`src/rtl/fir_decimator.sv`:
```
// -----------------------------------------------------------------------------
// fir_decimator
//
// Block-average decimator placed behind an FIR stage. Every DECIM accepted
// input samples are summed, rounded (half-up on the arithmetic shift),
// divided by DECIM and presented as one output word on an AXI-Stream style
// master port. A 16-bit wrapping counter reports how many decimated words
// have been handed downstream.
//
// Parameters
//   DECIM   decimation factor, power of two in 2..16
//   DATA_W  sample width, signed two's complement
//
// Ports
//   aclk                single clock, rising-edge active
//   aresetn             asynchronous active-low reset
//   s_axis_data_tvalid  upstream sample valid
//   s_axis_data_tready  block can accept a sample (combinational)
//   s_axis_data_tdata   upstream filtered sample
//   m_axis_data_tvalid  decimated word valid (registered)
//   m_axis_data_tready  downstream accepts the decimated word
//   m_axis_data_tdata   decimated, averaged word (registered)
//   out_count           number of decimated words transferred, wrapping
// -----------------------------------------------------------------------------
module fir_decimator #(
  parameter int DECIM  = 4,
  parameter int DATA_W = 16
) (
  input  logic              aclk,
  input  logic              aresetn,
  input  logic              s_axis_data_tvalid,
  output logic              s_axis_data_tready,
  input  logic [DATA_W-1:0] s_axis_data_tdata,
  output logic              m_axis_data_tvalid,
  input  logic              m_axis_data_tready,
  output logic [DATA_W-1:0] m_axis_data_tdata,
  output logic [15:0]       out_count
);

  // ---------------------------------------------------------------------------
  // Derived widths and constants
  // ---------------------------------------------------------------------------
  localparam int SHIFT = $clog2(DECIM);
  // Accumulator holds up to DECIM samples without overflow.
  localparam int ACC_W = DATA_W + SHIFT;
  // One extra bit so the rounding constant can never wrap the final sum.
  localparam int SUM_W = ACC_W + 1;

  localparam logic [SHIFT-1:0] PHASE_LAST = SHIFT'(DECIM - 1);
  localparam logic [SHIFT-1:0] PHASE_ZERO = {SHIFT{1'b0}};
  localparam logic [SHIFT-1:0] PHASE_ONE  = SHIFT'(1'b1);

  // Half an LSB of the shifted result, giving round-half-up.
  localparam logic signed [SUM_W-1:0] ROUND_C = SUM_W'(DECIM / 2);

  // Output range limits expressed at the wide sum width.
  localparam logic signed [SUM_W-1:0] SAT_MAX =
    {{(SUM_W-DATA_W+1){1'b0}}, {(DATA_W-1){1'b1}}};
  localparam logic signed [SUM_W-1:0] SAT_MIN =
    {{(SUM_W-DATA_W+1){1'b1}}, {(DATA_W-1){1'b0}}};

  localparam logic signed [ACC_W-1:0] ACC_ZERO  = {ACC_W{1'b0}};
  localparam logic [DATA_W-1:0]       DATA_ZERO = {DATA_W{1'b0}};
  localparam logic [15:0]             CNT_ZERO  = 16'd0;
  localparam logic [15:0]             CNT_ONE   = 16'd1;

  // ---------------------------------------------------------------------------
  // Clamp a wide signed value into the DATA_W signed range. With legal inputs
  // the averaged result always fits; the clamp only guards against surprises.
  // ---------------------------------------------------------------------------
  function automatic logic [DATA_W-1:0] sat_fn(input logic signed [SUM_W-1:0] v);
    logic [DATA_W-1:0] res;
    if (v > SAT_MAX) begin
      res = SAT_MAX[DATA_W-1:0];
    end else if (v < SAT_MIN) begin
      res = SAT_MIN[DATA_W-1:0];
    end else begin
      res = v[DATA_W-1:0];
    end
    return res;
  endfunction

  // ---------------------------------------------------------------------------
  // State
  // ---------------------------------------------------------------------------
  logic [SHIFT-1:0]        phase_r;
  logic signed [ACC_W-1:0] acc_r;
  logic                    m_valid_r;
  logic [DATA_W-1:0]       m_data_r;
  logic [15:0]             out_count_r;

  // ---------------------------------------------------------------------------
  // Combinational signals
  // ---------------------------------------------------------------------------
  logic                    s_ready_s;
  logic                    in_xfer_s;
  logic                    out_xfer_s;
  logic                    group_done_s;
  logic signed [ACC_W-1:0] sample_acc_s;
  logic signed [SUM_W-1:0] sample_sum_s;
  logic signed [SUM_W-1:0] final_sum_s;
  logic signed [SUM_W-1:0] shifted_s;
  logic [SHIFT-1:0]        phase_nxt_s;
  logic signed [ACC_W-1:0] acc_nxt_s;
  logic                    m_valid_nxt_s;
  logic [DATA_W-1:0]       m_data_nxt_s;
  logic [15:0]             out_count_nxt_s;

  // Upstream may push whenever the output slot is empty or being drained this
  // cycle; the output register is the only stall source.
  assign s_ready_s  = !m_valid_r || m_axis_data_tready;
  assign in_xfer_s  = s_axis_data_tvalid && s_ready_s;
  assign out_xfer_s = m_valid_r && m_axis_data_tready;

  // A group completes on the transfer that carries its last sample.
  assign group_done_s = in_xfer_s && (phase_r == PHASE_LAST);

  // Sample sign-extended to accumulator and final-sum widths.
  assign sample_acc_s = {{SHIFT{s_axis_data_tdata[DATA_W-1]}}, s_axis_data_tdata};
  assign sample_sum_s = {{(SHIFT+1){s_axis_data_tdata[DATA_W-1]}}, s_axis_data_tdata};

  // Full group sum with the rounding offset, then divide by DECIM.
  assign final_sum_s = {acc_r[ACC_W-1], acc_r} + sample_sum_s + ROUND_C;
  assign shifted_s   = final_sum_s >>> SHIFT;

  // Phase counter and accumulator next state.
  always_comb begin
    phase_nxt_s = phase_r;
    acc_nxt_s   = acc_r;
    if (in_xfer_s) begin
      if (phase_r == PHASE_LAST) begin
        // Group closed: its contents move to the output register this edge.
        phase_nxt_s = PHASE_ZERO;
        acc_nxt_s   = ACC_ZERO;
      end else begin
        phase_nxt_s = phase_r + PHASE_ONE;
        acc_nxt_s   = acc_r + sample_acc_s;
      end
    end else begin
      phase_nxt_s = phase_r;
      acc_nxt_s   = acc_r;
    end
  end

  // Output register next state; a completing group wins over a drain so a
  // back-to-back word keeps valid high with no bubble.
  always_comb begin
    m_valid_nxt_s = m_valid_r;
    m_data_nxt_s  = m_data_r;
    if (group_done_s) begin
      m_valid_nxt_s = 1'b1;
      m_data_nxt_s  = sat_fn(shifted_s);
    end else if (out_xfer_s) begin
      m_valid_nxt_s = 1'b0;
      m_data_nxt_s  = m_data_r;
    end else begin
      m_valid_nxt_s = m_valid_r;
      m_data_nxt_s  = m_data_r;
    end
  end

  // Transfer counter next state, wrapping at 16 bits.
  always_comb begin
    out_count_nxt_s = out_count_r;
    if (out_xfer_s) begin
      out_count_nxt_s = out_count_r + CNT_ONE;
    end else begin
      out_count_nxt_s = out_count_r;
    end
  end

  // State registers; reset drops any partial group and any pending word.
  always_ff @(posedge aclk or negedge aresetn) begin
    if (!aresetn) begin
      phase_r     <= PHASE_ZERO;
      acc_r       <= ACC_ZERO;
      m_valid_r   <= 1'b0;
      m_data_r    <= DATA_ZERO;
      out_count_r <= CNT_ZERO;
    end else begin
      phase_r     <= phase_nxt_s;
      acc_r       <= acc_nxt_s;
      m_valid_r   <= m_valid_nxt_s;
      m_data_r    <= m_data_nxt_s;
      out_count_r <= out_count_nxt_s;
    end
  end

  assign s_axis_data_tready = s_ready_s;
  assign m_axis_data_tvalid = m_valid_r;
  assign m_axis_data_tdata  = m_data_r;
  assign out_count          = out_count_r;

endmodule

```
`config.mk`:
```
export PLATFORM = ihp-sg13g2
export DESIGN_NAME = fir_decimator
export DESIGN_NICKNAME = d
export VERILOG_FILES = /design/src/rtl/fir_decimator.sv
export SDC_FILE = /design/constraint.sdc
export NUM_CORES = 1
export LEC_CHECK = 0
export BUFFER_PORTS_ARGS = -buffer_cell sg13g2_buf_2
export CORE_ASPECT_RATIO = 0.8
export CORE_MARGIN = 30
export CORE_UTILIZATION = 50
export CTS_BUF_LIST = sg13g2_buf_2 sg13g2_buf_4 sg13g2_buf_8
export CTS_CLUSTER_SIZE = 6
export DETAILED_ROUTE_END_ITERATION = 10
export PLACE_DENSITY = 0.7
export SKIP_CTS_REPAIR_TIMING = 1
export SYNTH_ARGS = -nofsm -noshare
export SYNTH_HDL_FRONTEND = slang
export SYNTH_SLANG_ARGS = --single-unit
```
`constraint.sdc`:
```
create_clock -name aclk -period 3.7 [get_ports aclk]
set_clock_uncertainty 0.05 [all_clocks]
set_input_delay 0.555 -clock aclk [delete_from_list [all_inputs] [get_ports aclk]]
set_output_delay 0.555 -clock aclk [all_outputs]
set_load 0.05 [all_outputs]
```
==> results.cfg, run 1 <==
[finish]
nFillCells = 959
finalCoreUtilization = 0.5403
area_growth_pct = 6.646
layout.nets = 696
layout-drive-gt1-share = 0.09601
insertedDiodeCount = 0
post-route-cell-area_mm2 = 0.008764

[clock_tree]
cts_buffers = 9
cts_tree = done
clk_latency_ns = 0.18
clk_pin_slew_worst_paths_ns = 0.03
cts.sinks = 53
cts_htree_levels = 3
clock_path_buffers = 2
cts_root_buffer = buf_8

[logic_synthesis]
synth.distinct_cells = 30
synthCells = 626
synth_seq_cells = 53
syn_nets = 646
synth.avg_cell_area_um2 = 13.13
netlist_area_mm2 = 0.008217
ys_seq_area_frac = 0.3160
ys_warn_count = 1

[sta]
fanout_violations = 0
period_share = 0.6568
rsz0062_at_grt = false
slew_headroom = 0.8485
finalSetupTns_ns = 0
drv_slew = 0
setup_viol = 0
hold_viol_final = 0
tightest_slew_ns = 0.3799
fmax_mhz = 411.5
finalCriticalPeriod_ns = 2.430
setup_slack_ns = 1.270

[floorplan]
core_area_mm2 = 0.01622
die_y_um = 174.7
ioPinCount = 54
die_area_mm2 = 0.03551
rows = 30
die_w_um = 203.3
initial_utilization = 0.5066
num_tap_cells = 0

[global_route]
gr-total-overflow = 0
grt_max_degree = 9
grt_pass1_vias = 4296
grt_antenna_before_repair = 0
grt_pass1_wl_mm = 27.40
grt_use_total = 0.06472

[power]
seqPwrFrac = 0.395
p_leak_nw = 499.0
switchingPower_mw = 1.199
power_frac_comb = 0.493
power.density_mw_per_mm2 = 340.1
sw_frac_of_total = 0.4023
p_int_mw = 1.781
peakVddDrop_v = 0.004719
power.share.clock = 0.112

[min_path]
hold_path.class = reg2reg
worst_hold_startpoint = out_count[15]$_DFFE_PN0P_

[detailed_routing]
routed_via_density = 6.563
vias = 4443
wire_per_inst_um = 26.16
drt-total-wl_mm = 17.71
first_pass_iters = 4
drt_iter0_markers = 295
drc = 0
antenna_left = 0

[worst_setup_path]
ff2ff_path_depth = 11
crit_path_end = m_axis_data_tdata[11]$_DFFE_PN0P_
cp.arrival_ns = 2.42
setup.worst_path.start = s_axis_data_tdata[3]
cp_max_fo = 8
required_ns = 3.69
startpoint_type = input port
reg2reg_from = acc_r[5]$_DFFE_PN0P_
rrSetupSlack_ns = 1.39
crit_type = in2reg
crit_path_end_kind = flop
worstReg2RegEnd = m_axis_data_tdata[11]$_DFFE_PN0P_

[placed_design]
place_ws_ns = 1.122
placed_cell_area_mm2 = 0.008535
io_buffer_count = 53
hpwl_mm = 14.17
gp_congestion = 0.4935

[status]
status = complete, no violations

[job]
cap_violations = 0
-- power groups by stage --
stage	clock (mW)	sequential [mW]	combinational, mW
after floorplan	0	1.28	1.01
after global placement	0	1.18	1.43
after detailed placement	0	1.19	1.46
after CTS	0.344	1.18	1.46
after global routing	0.363	1.20	1.61
final	0.334	1.18	1.47
-- registers in the layout, summed over array words and instances, names as in the netlist --
name                cells
acc_r                  18
m_axis_data_tdata      16
m_axis_data_tvalid      1
out_count              16
phase_r                 2
-- worst min path at each step --
stage	end	slack (ns)	cells after the start
2_1_floorplan	phase_r[1]$_DFFE_PN0P_	0.21	1
3_3_place_gp	out_count[15]$_DFFE_PN0P_	0.22	1
3_5_place_dp	phase_r[1]$_DFFE_PN0P_	0.23	1
4_1_cts	phase_r[1]$_DFFE_PN0P_	0.24	1
5_1_grt	phase_r[1]$_DFFE_PN0P_	0.24	1
6_report	out_count[15]$_DFFE_PN0P_	0.24	1
-- worst max-delay path, stage by stage --
cell,delay (ns)
buf_2,0.10
nand2_1,0.09
buf_1,0.17
a21o_1,0.17
a221oi_1,0.09
or2_1,0.15
o21ai_1,0.16
a21o_1,0.17
buf_1,0.17
a21oi_2,0.13
o21ai_1,0.34
nand3_1,0.13
-- stage by stage --
stage | cells | hold slack [ns] | power [mW]
5_1_grt | 677 | 0.2400 | 3.165
2_1_floorplan | 626 | 0.2103 | 2.294
4_1_cts | 677 | 0.2380 | 2.986
6_report | 677 | 0.2350 | 2.981
3_3_place_gp | 665 | 0.2191 | 2.610
3_5_place_dp | 665 | 0.2261 | 2.644
-- cell usage in the layout, fill, tap and decap left out --
cell type  instances
a21oi_1           37
mux2_1             6
nand3b_1           4
a21oi_2            2
o21ai_1           52
a22oi_1           17
nor3_2             1
nor2b_1            3
nor2_1            44
and3_1             6
nand3_1           30
or4_1              2
and4_1             4
xor2_1            16
or2_1             15
dfrbpq_1          53
nor4_1            13
xnor2_1           49
a221oi_1          15
buf_2             53
and2_1            24
nand2_1           72
a21o_1            29
nand2b_1          10
or3_1              7
buf_8              9
inv_1             32
nor3_1            21
nand4_1            9
buf_1             42
-- synthesized netlist by cell type --
cell	number	area share
mux2_1	6	0.013
buf_4	5	0.0088
or2_1	15	0.017
a21oi_1	37	0.041
a22oi_1	17	0.022
xor2_1	16	0.028
nor3_2	1	0.0020
o21ai_1	52	0.057
nor3_1	21	0.023
a21oi_2	2	0.0035
and4_1	4	0.0071
nor4_1	13	0.017
nand3_1	30	0.033
or3_1	7	0.011
a21o_1	29	0.045
buf_1	37	0.033
or4_1	2	0.0035
and2_1	24	0.026
inv_1	29	0.019
dfrbpq_1	53	0.32
nand4_1	9	0.012
nor2b_1	3	0.0033
and3_1	6	0.0093
nor2_1	44	0.039
xnor2_1	49	0.087
nand2b_1	10	0.011
buf_2	14	0.015
a221oi_1	15	0.026
nand3b_1	4	0.0062
nand2_1	72	0.064
-- cell type report --
class                      instances  area, µm²  area share
clock buffer                       9      212.3     0.02422
clock inverter                     3      16.33    0.001863
inverter                          29      157.9     0.01801
multi-input combinational        488       4995      0.5700
sequential                        53       2596      0.2963
timing repair buffer              95      785.6     0.08965
-- metal layers --
metal   global-route usage  wire length (µm)
Metal4            0.001106               569
Metal5                   0                 0
Metal3              0.1054              7926
Metal2              0.1580              9214
-- cells by family (layout without fill, tap and decap cells) --
logic type      after synthesis  count (layout)  share of synthesized area
simple gates                265             265                     0.2842
mux                           6               6                    0.01325
flops                        53              53                     0.3160
compound gates              152             152                     0.1956
buf+inv                      85             136                    0.07618
xor+xnor                     65              65                     0.1148
No activity file was read; power rests on OpenSTA's default activity.
==> inputs of run 2 (changes only) <==
- clock period: 3.7 -> 2.45 ns (I/O delays scaled with it)
==> results.cfg, run 2 (synthesis gave the netlist of run 1 again) <==
[sta]
slew_headroom = 0.8512
fmax_mhz = 469.0
drv_slew = 0
setup_viol = 0
rsz0062_at_grt = false
fanout_violations = 0
hold_viol_final = 0
finalHoldWorstSlack_ns = 0.2251
tightest_slew_ns = 0.3730
finalCriticalPeriod_ns = 2.132
finalSetupTns_ns = 0
period_share = 0.8702

[detailed_routing]
wire_per_inst_um = 25.32
drt-total-wl_mm = 17.37
drc = 0
vias = 4347
antenna_left = 0
drt_iter0_markers = 276
first_pass_iters = 4
routed_via_density = 6.337

[finish]
layout.nets = 705
area_growth_pct = 7.441
insertedDiodeCount = 0
nFillCells = 948
layout.cells.most_common = nand2_1
post-route-cell-area_mm2 = 0.008829
largest_reg_flops = 18
layout-drive-gt1-share = 0.09475
top_register = acc_r
final_cell_mix = nand2_1 (72), dfrbpq_1 (53), buf_2 (53), o21ai_1 (52), buf_1 (51)

[placed_design]
io_buffer_count = 53
gp_congestion = 0.4911
placed_cell_area_mm2 = 0.008600
hpwl_mm = 14.02

[worst_setup_path]
reg2reg_from = acc_r[3]$_DFFE_PN0P_
setup.worst_path.start = s_axis_data_tdata[3]
crit_path_end_kind = flop
cp_max_fo = 6
required_ns = 2.46
cp.arrival_ns = 2.14
critPathMaxStageDelay_ns = 0.37
startpoint_type = input port
crit_type = in2reg
crit_slowest_cell = a221oi_1
cp_cell_sequence = buf_2 > xnor2_1 > a22oi_1 > nand3_1 > a221oi_1 > o21ai_1 > a21o_1 > buf_1 > xnor2_1 > a221oi_1 > a21o_1

[clock_tree]
cts.sinks = 53
cts_htree_levels = 3
cts_root_buffer = buf_8
clock_path_buffers = 2
clk_pin_slew_worst_paths_ns = 0.03
cts_buffers = 9
cts_tree = done
clk_latency_ns = 0.18

[global_route]
grt_pass1_vias = 4327
grt_pass1_wl_mm = 27.19
gr-total-overflow = 0
grt_use_total = 0.06385
grt_antenna_before_repair = 0
grt_max_degree = 9

[power]
p_leak_nw = 502.8
power.share.clock = 0.111
peakVddDrop_v = 0.01122
seqPwrFrac = 0.397
power_frac_comb = 0.492
power.density_mw_per_mm2 = 510.7
p_int_mw = 2.702
sw_frac_of_total = 0.4006
switchingPower_mw = 1.806

[floorplan]
ioPinCount = 54
die_area_mm2 = 0.03551
num_tap_cells = 0
initial_utilization = 0.5066
die_y_um = 174.7
die_w_um = 203.3
core_area_mm2 = 0.01622
rows = 30

[min_path]
worst_hold_startpoint = out_count[15]$_DFFE_PN0P_
hold_path.class = reg2reg

[status]
status = complete, no violations

[job]
cap_violations = 0
[run 2: final timing paths]
| path | endpoint | slack (ns) | cells past startpoint |
|---|---|---|---|
| worst max-delay path | m_axis_data_tdata[14]$_DFFE_PN0P_ | 0.32 | 11 |
| worst min-delay path | out_count[15]$_DFFE_PN0P_ | 0.23 | 1 |
| worst max register to register | m_axis_data_tdata[14]$_DFFE_PN0P_ | 0.35 | 10 |
| worst min register to register | out_count[15]$_DFFE_PN0P_ | 0.23 | 1 |
| max in group asynchronous | m_axis_data_tdata[4]$_DFFE_PN0P_ | 1.45 | 3 |
| min in group asynchronous | acc_r[12]$_DFFE_PN0P_ | 0.36 | 1 |
[run 2: through the flow]
stage	instances	total power [mW]	utilization	worst slack [ns]
after floorplan	626	3.465	-	0.4611
after global placement	674	3.964	0.5302	0.2244
after detailed placement	674	4.006	0.5302	0.1857
after CTS	686	4.519	0.5443	0.3665
after global routing	686	4.793	0.5443	0.1955
final	686	4.509	0.5443	0.3180
[run 2: power by group through the flow]
stage	Sequential, mW	Clock, mW	Combinational, mW
after detailed placement	1.80	0	2.20
after floorplan	1.94	0	1.52
after global routing	1.82	0.542	2.43
after CTS	1.79	0.511	2.22
after global placement	1.80	0	2.17
final	1.79	0.502	2.22
[run 2: layer usage]
layer	share of wire	GRT usage	wire [µm]
Metal5	0	0	0
Metal2	0.53	0.1584	9143
Metal4	0.029	0	498
Metal3	0.44	0.1029	7727
[run 2: worst max-delay path, delay by kind of cell]
family,cells,cell delay [ns]
simple gates,1,0.11
xor+xnor,2,0.28
buf+inv,2,0.24
compound gates,6,1.15
[run 2: cell type report]
cell class / instances / area, µm² / share of cell area
clock buffers: 9 / 212.3 / 0.02404
inverters: 29 / 157.9 / 0.01788
flip-flops and latches: 53 / 2596 / 0.2941
repair buffers: 104 / 851.0 / 0.09638
multi-input cells: 488 / 4995 / 0.5658
clock inverters: 3 / 16.33 / 0.001850
==> inputs of run 3 (changes only) <==
--- a/config.mk
+++ b/config.mk
@@ -6,4 +6,5 @@
 export NUM_CORES = 1
 export LEC_CHECK = 0
+export ABC_AREA = 1
 export BUFFER_PORTS_ARGS = -buffer_cell sg13g2_buf_2
 export CORE_ASPECT_RATIO = 0.8
@@ -13,6 +14,7 @@
 export CTS_CLUSTER_SIZE = 6
 export DETAILED_ROUTE_END_ITERATION = 10
-export PLACE_DENSITY = 0.7
+export PLACE_DENSITY = 0.72
 export SKIP_CTS_REPAIR_TIMING = 1
+export SLEW_MARGIN = 0
 export SYNTH_ARGS = -nofsm -noshare
 export SYNTH_HDL_FRONTEND = slang
--- a/constraint.sdc
+++ b/constraint.sdc
@@ -3,3 +3,3 @@
 set_input_delay 0.3675 -clock aclk [delete_from_list [all_inputs] [get_ports aclk]]
 set_output_delay 0.3675 -clock aclk [all_outputs]
-set_load 0.05 [all_outputs]
+set_load 0.1 [all_outputs]
==> results.cfg, run 3 <==
[worst_setup_path]
startpoint_type = flop
ff2ff_path_depth = 17
reg2reg_from = acc_r[4]$_DFFE_PN0P_
cp_max_fo = 4
cpMostUsedCell = o21ai_1
cp_cell_sequence = nand2_1 > inv_1 > nor2_1 > inv_1 > nor2_1 > nor2_1 > o21ai_1 > nand2_1 > o21ai_1 > nand2_1 > o21ai_1 > nand2_1 > o21ai_1 > nand2_1 > o21ai_1 > xnor2_1 > o21ai_1
crit_slowest_cell = dfrbpq_1
crit_path_end_kind = flop
cp.arrival_ns = 2.22
setup.worst_path.start = acc_r[4]$_DFFE_PN0P_
cp.depth = 17
required_ns = 2.51
cp_num_buf_inv = 2
crit_type = reg2reg
cp_top_family = simple AND/OR/NAND/NOR gates
critPathMaxStageDelay_ns = 0.20

[detailed_routing]
drc = 0
antenna_left = 0
drt-total-wl_mm = 11.54
first_pass_iters = 4
routed-wl-metal4_um = 214
wl_metal2_mm = 6.062
wire_per_inst_um = 21.50
vias = 2981
drt_iter0_markers = 160
routed_via_density = 5.551
dr_wl_metal3_mm = 5.266

[sta]
fanout_violations = 0
rsz0062_at_grt = false
finalSetupTns_ns = 0
fmax_mhz = 462.7
tightest_slew_ns = 0.2563
period_share = 0.8821
hold_viol_final = 0
setup_viol = 0
slew_headroom = 0.8978
finalCriticalPeriod_ns = 2.161
drv_slew = 0

[min_path]
worst_hold_startpoint = phase_r[1]$_DFFE_PN0P_
hold_path.class = reg2reg
hold_depth = 2

[clock_tree]
cts_root_buffer = buf_4
cts_tree = done
clk_latency_ns = 0.23
clock_path_buffers = 2
clk_pin_slew_worst_paths_ns = 0.05
cts_htree_levels = 3
cts_buffers = 9
cts.sinks = 53

[finish]
nFillCells = 719
register_area_mm2 = 0.002596
final_cell_mix = nand2_1 (113), buf_2 (55), inv_1 (54), dfrbpq_1 (53), nand3_1 (39)
layout.cells.most_common = nand2_1
largest_reg_flops = 18
multi_input_area_mm2 = 0.003190
layout.nets = 556
layout-drive-gt1-share = 0.1583
insertedDiodeCount = 0
post-route-cell-area_mm2 = 0.006878
finalCoreUtilization = 0.5651
top_register = acc_r
area_growth_pct = 11.63

[power]
peakVddDrop_v = 0.01037
p_total_mw = 4.201
p_leak_nw = 356.3
power.density_mw_per_mm2 = 610.8

[floorplan]
die_area_mm2 = 0.02933
ioPinCount = 54
core_area_mm2 = 0.01217
rows = 26
die_y_um = 159.3
num_tap_cells = 0
initial_utilization = 0.5063
die_w_um = 184.1

[logic_synthesis]
synthCells = 458
yosys-top-cells-count = nand2_1 (113), dfrbpq_1 (53), inv_1 (51)
netlist_area_mm2 = 0.006162
ys_seq_area_frac = 0.4214
syn_nets = 478
ys_warn_count = 1
synth.avg_cell_area_um2 = 13.45
yosys-top-cells-area = dfrbpq_1 (42%), nand2_1 (13%), xnor2_1 (7.5%)
netlist.top_cell.by_area = dfrbpq_1
synth_seq_cells = 53
synth.most_common_cell = nand2_1
ys.flop_type = dfrbpq_1
synth.distinct_cells = 22
synth_top_cell_area_share = 0.4214

[global_route]
grt_pass1_wl_mm = 18.47
grt_antenna_before_repair = 0
grt_use_total = 0.05314
grt_max_degree = 9
gr-total-overflow = 0
grt_pass1_vias = 3128

[status]
status = complete, no violations

[placed_design]
io_buffer_count = 53
gp_congestion = 0.4776
hpwl_mm = 9.400
placed_cell_area_mm2 = 0.006715

[job]
cap_violations = 0
==> run 3: cell types whose count changed after synthesis, moves of 13 or more <==
cell and delta:
nor3_1 -19, and2_1 -23, nor4_1 -13, nand2_2 +16, a22oi_1 -17, xnor2_1 -17, a21o_1 -26, or2_1 -14
inv_1 +22, buf_1 -32, buf_2 -13, o21ai_1 -21, nand2_1 +41, a221oi_1 -15
==> run 3: final timing paths <==
| kind | endpoint | slack, ns |
|---|---|---|
| worst max-delay path | acc_r[13]$_DFFE_PN0P_ | 0.29 |
| worst min-delay path | phase_r[1]$_DFFE_PN0P_ | 0.24 |
| worst max register to register | acc_r[13]$_DFFE_PN0P_ | 0.29 |
| worst min register to register | phase_r[1]$_DFFE_PN0P_ | 0.24 |
| max in group asynchronous | acc_r[5]$_DFFE_PN0P_ | 1.39 |
| min in group asynchronous | out_count[14]$_DFFE_PN0P_ | 0.32 |
==> run 3: where the power goes <==
group	switching, mW	total, mW	internal [mW]
Combinational	1.46	2.11	0.653
Sequential	0.149	1.76	1.61
Clock	0.191	0.331	0.139
Total	1.80	4.20	2.40
==> run 3: kinds of logic after synthesis <==
family / Yosys count / share of synthesized area
AOI/OAI and AO/OA: 63 / 0.09452
xor gates and xnor gates: 51 / 0.1201
buffers and inverters: 60 / 0.06095
DFF: 53 / 0.4214
and+or+nand+nor: 231 / 0.3030
==> run 3: cell type report <==
class                           instances  share of cell area
Clock inverter                          3            0.002374
Sequential cell                        53              0.3775
Timing Repair Buffer                   76             0.09707
Inverter                               51             0.04036
Clock buffer                            9             0.01899
Multi-Input combinational cell        345              0.4637
==> run 3: metrics by stage <==
step           std cells  worst slack [ns]  hold slack [ns]
5_1_grt              537           0.01099           0.2609
4_1_cts              535            0.2579           0.2445
6_report             537            0.2887           0.2419
2_1_floorplan        458            0.3062           0.2117
3_3_place_gp         523            0.1310           0.2226
3_5_place_dp         523           0.05847           0.2285
==> run 3: tightest hold or removal path, stage by stage (launching register included) <==
cell	delay, ns
dfrbpq_1	0.18
a21oi_1	0.05
nor2_1	0.03
==> run 3: per-layer routing <==
layer,vias to the layer above,share of wire,GRT usage
Metal1,1641,-,-
Metal2,1306,0.53,0.1246
Metal3,34,0.46,0.09111
Metal4,0,0.019,0
Metal5,-,0,0
